<file path="config.mk">
export PLATFORM = asap7
export DESIGN_NAME = hex_display_scanner
export DESIGN_NICKNAME = d
export VERILOG_FILES = /design/src/rtl/hex_display_scanner.sv
export SDC_FILE = /design/constraint.sdc
export NUM_CORES = 1
export LEC_CHECK = 0
export ABC_AREA = 1
export BUFFER_PORTS_ARGS = -buffer_cell BUFx2_ASAP7_75t_R
export CAP_MARGIN = 20
export CORE_ASPECT_RATIO = 1.2
export CORE_MARGIN = 1.2
export CORE_UTILIZATION = 54
export CORNER = TC
export CTS_CLUSTER_SIZE = 20
export DETAILED_ROUTE_END_ITERATION = 10
export GPL_ROUTABILITY_DRIVEN = 0
export GPL_TIMING_DRIVEN = 0
export PLACE_DENSITY = 0.75
export SLEW_MARGIN = 20
export SYNTH_ARGS = -nofsm -noshare
export SYNTH_HDL_FRONTEND = slang
export SYNTH_SLANG_ARGS = --single-unit
export TNS_END_PERCENT = 50
</file>
<file path="constraint.sdc">
# times in ps, capacitances in fF
create_clock -name clk -period 261 [get_ports clk]
set_input_delay 39.15 -clock clk [delete_from_list [all_inputs] [get_ports clk]]
set_output_delay 39.15 -clock clk [all_outputs]
set_load 2 [all_outputs]
</file>
<file path="src/rtl/hex_display_scanner.sv">
// Double-buffered multi-digit hex scanner: drives one shared nibble bus plus one-hot digit enables,
// inserting a dark gap before every digit. Define HEX_SCAN_LEADING_ZERO_BLANK_EN to darken leading zeros.
module hex_display_scanner #(
    parameter int DIGITS       = 4,
    parameter int DWELL_CYCLES = 1000,
    parameter int BLANK_CYCLES = 8
) (
    input  logic                clk,
    input  logic                rst_n,
    input  logic [4*DIGITS-1:0] data_in,
    input  logic                data_valid,
    output logic                data_ready,
    output logic [3:0]          hex,
    output logic                blank,
    output logic [DIGITS-1:0]   digit_en,
    output logic                frame_done
);

    localparam int MAX_CYC = (DWELL_CYCLES > BLANK_CYCLES) ? DWELL_CYCLES : BLANK_CYCLES;
    localparam int CNT_W   = (MAX_CYC > 1) ? $clog2(MAX_CYC) : 1;
    localparam int IDX_W   = $clog2(DIGITS);
    localparam int DATA_W  = 4 * DIGITS;

    localparam logic [CNT_W-1:0] BLANK_LAST = CNT_W'(BLANK_CYCLES - 1);
    localparam logic [CNT_W-1:0] DWELL_LAST = CNT_W'(DWELL_CYCLES - 1);
    localparam logic [IDX_W-1:0] IDX_LAST   = IDX_W'(DIGITS - 1);

    typedef enum logic [1:0] {
        IDLE,
        BLANK,
        SHOW
    } state_t;

    state_t            state_q, state_d;
    logic [IDX_W-1:0]  index_q, index_d;
    logic [CNT_W-1:0]  counter_q, counter_d;
    logic [DATA_W-1:0] pending_q, pending_d;
    logic              pending_full_q, pending_full_d;
    logic [DATA_W-1:0] display_q, display_d;
    logic              frame_done_q, frame_done_d;

    logic              accept;
    logic              swap;
    logic [3:0]        nibble;
    logic              lz_dark;

    assign accept     = data_valid && !pending_full_q;
    assign data_ready = !pending_full_q;
    assign frame_done = frame_done_q;

    // NOTE: every signal written here gets a default first; a missed branch would otherwise infer a latch.
    always_comb begin
        state_d        = state_q;
        index_d        = index_q;
        counter_d      = counter_q;
        pending_d      = pending_q;
        pending_full_d = pending_full_q;
        display_d      = display_q;
        frame_done_d   = 1'b0;
        swap           = 1'b0;

        case (state_q)
            IDLE: begin
                if (pending_full_q) begin
                    state_d   = BLANK;
                    index_d   = '0;
                    counter_d = '0;
                    swap      = 1'b1;
                end
            end
            BLANK: begin
                if (counter_q == BLANK_LAST) begin
                    counter_d = '0;
                    state_d   = SHOW;
                end else begin
                    counter_d = counter_q + 1'b1;
                end
            end
            SHOW: begin
                if (counter_q == DWELL_LAST) begin
                    counter_d = '0;
                    state_d   = BLANK;
                    if (index_q == IDX_LAST) begin
                        index_d      = '0;
                        frame_done_d = 1'b1;
                        swap         = pending_full_q;
                    end else begin
                        index_d = index_q + 1'b1;
                    end
                end else begin
                    counter_d = counter_q + 1'b1;
                end
            end
            default: state_d = IDLE;
        endcase

        // Swap and accept are mutually exclusive: accept needs pending empty, swap needs it full.
        if (swap) begin
            display_d      = pending_q;
            pending_full_d = 1'b0;
        end
        if (accept) begin
            pending_d      = data_in;
            pending_full_d = 1'b1;
        end
    end

    // NOTE: data registers are reset as well so a mid-scan reset discards stale pending/display contents.
    always_ff @(posedge clk or negedge rst_n) begin
        if (!rst_n) begin
            state_q        <= IDLE;
            index_q        <= '0;
            counter_q      <= '0;
            pending_q      <= '0;
            pending_full_q <= 1'b0;
            display_q      <= '0;
            frame_done_q   <= 1'b0;
        end else begin
            // NOTE: non-blocking assignments so every flop samples pre-edge values.
            state_q        <= state_d;
            index_q        <= index_d;
            counter_q      <= counter_d;
            pending_q      <= pending_d;
            pending_full_q <= pending_full_d;
            display_q      <= display_d;
            frame_done_q   <= frame_done_d;
        end
    end

    assign nibble = 4'(display_q >> {index_q, 2'b00});

`ifdef HEX_SCAN_LEADING_ZERO_BLANK_EN
    logic upper_zero;
    assign upper_zero = (display_q >> {index_q, 2'b00}) == '0;
    assign lz_dark    = (index_q != '0) && upper_zero;
`else
    assign lz_dark = 1'b0;
`endif

    always_comb begin
        hex      = 4'h0;
        blank    = 1'b1;
        digit_en = '0;
        case (state_q)
            BLANK: hex = nibble;
            SHOW: begin
                hex = nibble;
                if (!lz_dark) begin
                    blank    = 1'b0;
                    digit_en = DIGITS'(1) << index_q;
                end
            end
            default: ;
        endcase
    end

endmodule

</file>
==> results of run 1 <==
==> power breakdown <==
| group | internal [W] | leakage [nW] | switching [W] |
|---|---|---|---|
| registers | 0.000178 | 8.71 | 0.00000746 |
| clock network | 0.0000230 | 0.495 | 0.0000691 |
| logic | 0.0000190 | 45.7 | 0.0000267 |
==> cell families (layout without fill, tap and decap cells) <==
kind of cell | after synthesis | after routing
AND/OR/NAND/NOR | 107 | 107
AO/OA/AOI/OAI | 71 | 71
buffers and inverters | 63 | 147
flip-flops | 48 | 48
XOR/XNOR | 3 | 3
other | 1 | 48
==> layout by cell type, fill, tap and decap left out, drive strengths merged, types with 22 or more instances in the layout <==
cell and n:
BUF 93, NOR2 35, NAND3 22, TIEHI 48, OAI21 25, INV 54
AO21 30, DFFASRHQN 48, NAND2 31
==> layout make-up <==
class	count	area [um2]
buffer	11	1.55
clock buffer	5	0.365
clock inverter	2	0.146
fill	375	19.3
inverter	52	2.64
multi-input combinational	181	22.2
sequential	48	18.2
tap	70	2.04
tie	48	2.10
timing repair buffer	77	6.94
==> stage by stage <==
stage          hold WS (ps)  power (W)
5_1_grt                5.56   0.000335
4_1_cts                10.0   0.000321
2_1_floorplan          18.0   0.000217
3_3_place_gp           63.6   0.000227
3_5_place_dp           64.0   0.000228
6_report               10.8   0.000323
==> metal layers <==
metal  share of wire, %  vias to the layer above  global-route usage, %  routed length (um)
M2                   35                     1576                   15.2                 258
M3                   57                       85                   17.3                 415
M1                    -                     1122                      -                   -
M4                  6.1                        8                   2.33                  44
M6                    0                        0                      0                   0
M7                    0                        -                      0                   0
M5                  1.2                        0                   1.26                   9
==> what timing repair did <==
action,in CTS,in global routing
cloned,2,0
setup buffers,29,0
hold endpoints to repair,17,0
pin swaps,16,14
endpoints found under the setup margin,33,33
hold buffers,17,0
resized for setup,39,15
==> sequential cells by signal, indices dropped and copies added, names as in the netlist <==
| signal | cells |
|---|---|
| display_q | 16 |
| pending_q | 16 |
| counter_q | 10 |
| index_q | 2 |
| state_q | 2 |
| frame_done | 1 |
| pending_full_q | 1 |
==> worst paths after layout <==
check                            endpoint  slack (ps)          from
min                         pending_q[13]          11   data_in[13]
max in group asynchronous  pending_full_q         202         rst_n
min in group asynchronous      index_q[1]          18         rst_n
min reg2reg                  counter_q[3]          65  counter_q[3]
max reg2reg                 display_q[14]         -23    state_q[1]
max                         display_q[14]         -23    state_q[1]
==> tightest hold or removal path, delay by kind of cell <==
kind | cells | cell delay (ps)
AO/OA/AOI/OAI | 1 | 19
buffers and inverters | 2 | 31
==> metrics.yaml, run 1 <==
whs_path_depth: 3
fin_util_pct: 74.4
fin_nets: 443
grt_usage_pct: 7.51
synth.avg_cell_area_um2: 0.143
drive_gt1_share_pct: 37.0
yosys_warnings: 1
htreeDepth: 2
crit_top_cell: "BUFx6f"
final_cell_area_um2: 56.2
ys_dominant_reg_cell: "DFFASRHQNx1"
path_clk_slew_ps: 44
clock_skew_ps: 6.09
core_area_um2: 75.5
critPathBufInv: 5
netlist_instances: 293
grt_pass1_wl_mm: 1.26
hp-class: "in -> reg"
grt_start_max_net_pins: 49
maxCapViolCount: 0
post_drt_via_cell_ratio: 5.65
tightest_slew_ps: 208
cp.required_ps: 301
tns_ps: -471
period_needed_ps: 284
wire_per_inst_um: 1.47
grt_pass1_vias: 2824
num_vias: 2791
timing.fmax_mhz: 3520
cp.depth: 10
vdd_drop_max_mv: 2.74
setup_viol: 25
end_kind: "flop"
synth_comb_area_leader: "simple AND/OR/NAND/NOR gates"
fp.dieArea_um2: 126
power.density_mw_per_mm2: 5750
cts_made_buffers: 5
clock_latency_ps: 56
synth_fa_ha_area_share_pct: 0
yosys.area.top_type: "DFFASRHQNx1"
cts.sinks: 48
status: "finished with violations"
chipHeight_um: 12.1
finalHoldViolCount: 0
critPathMaxStageDelay_ps: 68
ys_seq_area_share_pct: 43.3
num_rows: 35
rsz0062_at_grt: "true"
violations: "negative setup slack"
synthMostInstantiatedCell: "DFFASRHQNx1"
period_share_pct: 109
slew_violations: 0
async_flop_share_pct: 100
hpwl_um: 506
drt_iter0_drc: 26
placed_cell_area_um2: 48.3
synthXorXnorAreaFrac_pct: 1.15
synth_area_um2: 42.0
critPathArrivalTime_ps: 325
dp_cells: 439
ios: 30
io_buffer_count: 29
yosys-top-cells-count: "DFFASRHQNx1, INVx1, NOR2x1"
wirelength_um: 727
cpLargestDelayFamily: "buffers and inverters"
drc_errors: 0
fin_cells: 494
worst-setup-path-type: "reg -> reg"
synth_area_leaders: "DFFASRHQNx1, NAND3x1, NOR2x1"
setup.worst_path.start_class: "flop"
synthSimpleGateAreaFrac_pct: 28.9
ys_types: 31
area_growth_syn_to_layout_pct: 33.7
dp_slack_ps: -38.4
slew_headroom_pct: 35.0
crit_chain: "BUFx6f > INVx4 > NAND2x2 > OR3x2 > BUFx6f > OAI21x1 > BUFx6f > BUFx12f > NAND3x2 > NAND2x2"
power_leakage_nw: 54.9
diodes: 0
setup_ws_ps: -23.4
cp_slowest_cell: "DFFASRHQNx1"
ff2ff_path_depth: 10
worstPathMaxFanout: 5
synth_compound_area_share_pct: 17.6
dr.pass1.iters: 4
tritoncts: "done"
start_util_pct: 55.6
cts_root_buf: "BUFx2"
grt-ovfl-total: 0
die_x_um: 10.5
cts_buffer_depth: 2
ant_nets: 0
synth_top_area_share_pct: 43.3
synth-seq-cells: 48
Note: power is estimated with default switching activity, not from simulation.
==> run 2: changes to the inputs <==
--- a/config.mk
+++ b/config.mk
@@ -16,7 +16,7 @@
 export DETAILED_ROUTE_END_ITERATION = 10
 export GPL_ROUTABILITY_DRIVEN = 0
 export GPL_TIMING_DRIVEN = 0
-export PLACE_DENSITY = 0.75
+export PLACE_DENSITY = 0.84
 export SLEW_MARGIN = 20
 export SYNTH_ARGS = -nofsm -noshare
 export SYNTH_HDL_FRONTEND = slang
==> metrics.yaml, run 2 (synthesis gave the netlist of run 1 again) <==
grt-ovfl-total: 0  # unchanged
tns_ps: -311  # +160 ps
vdd_drop_max_mv: 2.16  # -21%
dr.pass1.iters: 4  # unchanged
hpwl_um: 512  # +1.2%
wire_per_inst_um: 1.56  # +6.3%
period_share_pct: 110  # +0.69 points
num_rows: 35  # unchanged
path_clk_slew_ps: 46  # +2 ps
period_needed_ps: 286  # +1.80 ps
slew_headroom_pct: 29.2  # -5.8 points
fp.dieArea_um2: 126  # unchanged
drc_errors: 0  # unchanged
grt_usage_pct: 7.65  # +0.14 points
highest-signal-layer: "M5"
num_vias: 2789  # -0.072%
ant_nets: 0  # unchanged
ios: 30  # unchanged
cts_made_buffers: 5  # unchanged
placed_cell_area_um2: 48.3  # unchanged
drive_gt1_share_pct: 34.8  # -2.2 points
cts.sinks: 48  # unchanged
reg_top3: "display_q x16, pending_q x16, counter_q x10"
cts_buffer_depth: 2  # unchanged
die_x_um: 10.5  # unchanged
tightest_slew_ps: 227  # +18.7 ps
power_w: 0.000341  # +5.5%
rsz0062_at_grt: "true"
dp_slack_ps: -36.6  # +1.79 ps
hp-class: "in -> reg"
finalHoldViolCount: 0  # unchanged
cts_root_buf: "BUFx2"
wl_m3_um: 450  # +8.4%
end_kind: "primary output"
ff2ff_path_depth: 8  # -2
critPathArrivalTime_ps: 247  # -78 ps
violations: "negative setup slack"
m2_length_um: 243  # -5.8%
m4_wirelength_um: 60  # +36%
fin_util_pct: 73.2  # -1.2 points
setup.worst_path.start_class: "flop"
drt_iter0_drc: 36  # +38%
wirelength_um: 765  # +5.2%
crit_start: "index_q[1]"
grt_start_max_net_pins: 49  # unchanged
cp.required_ps: 222  # -80 ps
cp-endpoint: "digit_en[3]"
mostFrequentLayoutCells: "DFFASRHQNx1, TIEHIx1, BUFx2"
worst-setup-path-type: "reg -> out"
timing.fmax_mhz: 3490  # -0.63%
chipHeight_um: 12.1  # unchanged
grt_pass1_wl_mm: 1.26  # +0.16%
status: "finished with violations"
htreeDepth: 2  # unchanged
clock_latency_ps: 57  # about the same
io_buffer_count: 29  # unchanged
setup_ws_ps: -25.2  # -1.80 ps
worstPathMaxFanout: 6  # +1
final_cell_area_um2: 55.3  # -1.6%
r2r-end: "display_q[12]"
clock_skew_ps: 6.01  # -0.0801 ps
core_area_um2: 75.5  # unchanged
power.density_mw_per_mm2: 6170  # +7.2%
diodes: 0  # unchanged
reg2reg_from: "index_q[1]"
post_drt_via_cell_ratio: 5.70  # +0.95%
start_util_pct: 55.6  # unchanged
area_growth_syn_to_layout_pct: 31.6
slew_violations: 0  # unchanged
tritoncts: "done"
rrSetupSlack_ps: -14  # +10 ps
grt_pass1_vias: 2789  # -1.2%
maxCapViolCount: 0  # unchanged
setup_viol: 30  # +20%
fin_nets: 437  # -1.4%
power_leakage_nw: 53.6  # -2.5%
run 2: cell types whose count changed in the layout (fill, tap and decap cells not counted), moves of 2 or more:
cell and change:
NAND3x2 -4, NAND3x1 +4, BUFx2 -3, INVx3 -2, BUFx3 -2
run 2: final cells by class:
cell class / count / area [um2]
tie: 48 / 2.10
tap: 70 / 2.04
fill: 330 / 20.2
sequential: 48 / 18.2
inverter: 52 / 2.62
timing repair buffer: 71 / 6.43
clock inverter: 2 / 0.160
clock buffer: 6 / 0.569
multi-input combinational: 181 / 21.6
buffer: 11 / 1.55
run 2: worst min path at each step:
stage / end / startpoint / cells past startpoint / slack (ps)
3_3_place_gp: pending_q[6] / data_in[6] / 2 / 64
6_report: pending_q[9] / data_in[9] / 3 / 8
5_1_grt: pending_q[9] / data_in[9] / 3 / 4
4_1_cts: pending_q[14] / data_in[14] / 3 / 8
3_5_place_dp: pending_q[10] / data_in[10] / 2 / 64
2_1_floorplan: counter_q[0] / rst_n / 0 / 18
run 2: through the flow:
step                      instances  hold slack (ps)
after floorplan                 340             18.0
after global placement          439             63.7
after detailed placement        439             63.9
after CTS                       486             8.50
after global routing            489             4.20
final                           489             8.47
run 2: power by group:
part | switching (W) | internal (W)
Combinational | 0.0000255 | 0.0000190
Sequential | 0.00000738 | 0.000178
Clock | 0.0000721 | 0.0000392
Total | 0.000105 | 0.000236
run 2: timing repair:
item / in CTS / in global routing
cloned: 1 / 0
hold endpoints to repair: 17 / 0
gates resized for setup: 44 / 8
setup buffers: 21 / 3
pin swaps: 14 / 2
endpoints found under the setup margin: 33 / 33
hold buffers: 17 / 0
run 2: per-layer routing:
layer | up-vias | global-route usage, %
M6 | 0 | 0
M5 | 0 | 1.51
M7 | - | 0
M3 | 125 | 18.3
M4 | 11 | 2.36
M2 | 1540 | 14.6
M1 | 1113 | -
run 2: worst max-delay path, stage by stage (launching register included):
cell and delay (ps):
DFFASRHQNx1 68, BUFx10 31, BUFx6f 20, OR3x2 43
INVx4 11, BUFx6f 16
==> run 3: changes to the inputs <==
--- a/config.mk
+++ b/config.mk
@@ -16,7 +16,7 @@
 export DETAILED_ROUTE_END_ITERATION = 10
 export GPL_ROUTABILITY_DRIVEN = 0
 export GPL_TIMING_DRIVEN = 0
-export PLACE_DENSITY = 0.84
+export PLACE_DENSITY = 0.78
 export SLEW_MARGIN = 20
 export SYNTH_ARGS = -nofsm -noshare
 export SYNTH_HDL_FRONTEND = slang
==> metrics.yaml, run 3 (synthesis gave the netlist of run 1 again) <==
status: "finished with violations"
violations: "negative setup slack"
core_area_um2: 75.5  # unchanged
power.density_mw_per_mm2: 5960  # -3.4%
wire_per_inst_um: 1.53  # -2.4%
cpLargestDelayFamily: "buffers and inverters"
cts_buffer_depth: 2  # unchanged
die_x_um: 10.5  # unchanged
whs_ps: 6.74  # -1.73 ps
fin_util_pct: 73.8  # +0.58 points
timing.fmax_mhz: 3450  # -1.3%
cp.required_ps: 222  # about the same
ios: 30  # unchanged
final_cell_area_um2: 55.7  # +0.79%
finalHoldViolCount: 0  # unchanged
p_int_w: 0.000223  # -5.6%
worst-setup-path-type: "reg -> out"
htreeDepth: 2  # unchanged
r2r-end: "display_q[12]"
post_drt_via_cell_ratio: 5.63  # -1.3%
rrSetupSlack_ps: -15  # about the same
hpwl_um: 506  # -1.2%
setup.worst_path.start_class: "flop"
fin_cells: 490  # +0.20%
grt_pass1_wl_mm: 1.19  # -5.7%
holdPathEnd: "pending_q[5]"
dp_slack_ps: -37.0  # -0.324 ps
reg_top3: "display_q x16, pending_q x16, counter_q x10"
num_vias: 2759  # -1.1%
crit_chain: "BUFx10 > BUFx12f > OR3x2 > INVx4 > BUFx6f"
grt-ovfl-total: 0  # unchanged
p_seq_share_pct: 55.7  # +1.4 points
maxCapViolCount: 0  # unchanged
switching_share_pct: 32.9  # +2.1 points
min_from: "data_in[5]"
cts.sinks: 48  # unchanged
period_needed_ps: 290  # +3.81 ps
slew_violations: 0  # unchanged
grt_usage_pct: 7.01  # -0.64 points
placed_cell_area_um2: 48.3  # unchanged
setup_ws_ps: -29.1  # -3.81 ps
fp.dieArea_um2: 126  # unchanged
whs_path_depth: 3  # unchanged
period_share_pct: 111  # +1.5 points
setup_viol: 28  # -6.7%
drc_errors: 0  # unchanged
tightest_slew_ps: 222  # -4.22 ps
rsz0062_at_grt: "true"
end_kind: "primary output"
num_rows: 35  # unchanged
io_buffer_count: 29  # unchanged
cp_slowest_cell: "DFFASRHQNx1"
fill_cells: 364  # +10%
diodes: 0  # unchanged
start_util_pct: 55.6  # unchanged
wirelength_um: 748  # -2.2%
area_growth_syn_to_layout_pct: 32.6
hp-class: "in -> reg"
p_clk_share_pct: 30.9  # -1.8 points
critPathBufInv: 4  # unchanged
slew_headroom_pct: 30.5  # +1.3 points
tritoncts: "done"
worstPathMaxFanout: 6  # unchanged
grt_pass1_vias: 2723  # -2.4%
dr.pass1.iters: 4  # unchanged
path_clk_slew_ps: 49  # +3 ps
vdd_drop_max_mv: 2.33  # +7.6%
critPathArrivalTime_ps: 251  # +4 ps
ff2ff_path_depth: 8  # unchanged
grt_start_max_net_pins: 49  # unchanged
drive_gt1_share_pct: 36.0  # +1.1 points
clock_skew_ps: 7.45  # +1.44 ps
cts_root_buf: "BUFx2"
reg2reg_from: "index_q[1]"
critPathMaxStageDelay_ps: 69  # about the same
power_leakage_nw: 54.8  # +2.2%
fin_nets: 438  # +0.23%
chipHeight_um: 12.1  # unchanged
dp_cells: 439  # unchanged
cts_made_buffers: 5  # unchanged
switching_power_w: 0.000109  # +4.1%
mostFrequentLayoutCells: "DFFASRHQNx1, TIEHIx1, BUFx2"
combPwrFrac_pct: 13.5  # +0.4 points
ant_nets: 0  # unchanged
clock_latency_ps: 60  # +2 ps
drt_iter0_drc: 45  # +25%
run 3: through the flow:
stage,power (W),TNS (ps)
floorplan,0.000217,-314
global placement,0.000227,-577
detailed placement,0.000228,-596
CTS,0.000330,-236
global route,0.000342,-585
finish,0.000332,-351
run 3: repair_timing:
item	4_1_cts	5_1_grt
setup buffers	17	8
hold buffers	17	0
setup endpoints to repair	33	36
gates cloned	0	1
pin swaps	11	15
endpoints found under the hold margin	17	0
gates resized for setup	31	30
run 3: metal layers:
metal | GRT usage, % | wire (um)
M7 | 0 | 0
M6 | 0 | 0
M5 | 1.42 | 12
M4 | 2.14 | 66
M3 | 15.8 | 416
M2 | 14.4 | 253
run 3: layout make-up:
type | instances | area [um2] | share of cell area (%)
repair buffers | 72 | 6.69 | 12.0
well taps | 70 | 2.04 | 3.66
tie cells | 48 | 2.10 | 3.77
clock inverters | 3 | 0.277 | 0.497
plain buffers | 11 | 1.55 | 2.77
flip-flops and latches | 48 | 18.2 | 32.7
multi-input cells | 181 | 21.9 | 39.2
clock buffers | 5 | 0.365 | 0.654
inverters | 52 | 2.65 | 4.76
run 3: power groups by stage:
stage                     logic (W)  clock network [W]  registers [W]
after global routing      0.0000473           0.000109       0.000186
after global placement    0.0000360                  0       0.000191
after floorplan           0.0000267                  0       0.000190
after CTS                 0.0000409           0.000104       0.000185
final                     0.0000447           0.000102       0.000185
after detailed placement  0.0000366                  0       0.000191
run 3: worst max path at each step:
stage                from            end  slack (ps)  depth (start not counted)
2_1_floorplan  state_q[1]   display_q[6]         -23                          8
3_3_place_gp   state_q[1]  display_q[11]         -36                          8
3_5_place_dp   state_q[1]  display_q[10]         -37                          8
4_1_cts        index_q[1]         hex[0]         -27                          6
5_1_grt        index_q[0]         hex[0]         -39                          5
6_report       index_q[1]    digit_en[3]         -29                          5
run 3: worst register-to-register path, stage delays in order (launching register included):
cell	delay, ps
DFFASRHQNx1	69
BUFx10	31
BUFx12f	20
OR3x2	42
OAI21x1	20
BUFx6f	24
BUFx12f	23
NAND3x2	14
NAND2x2	12
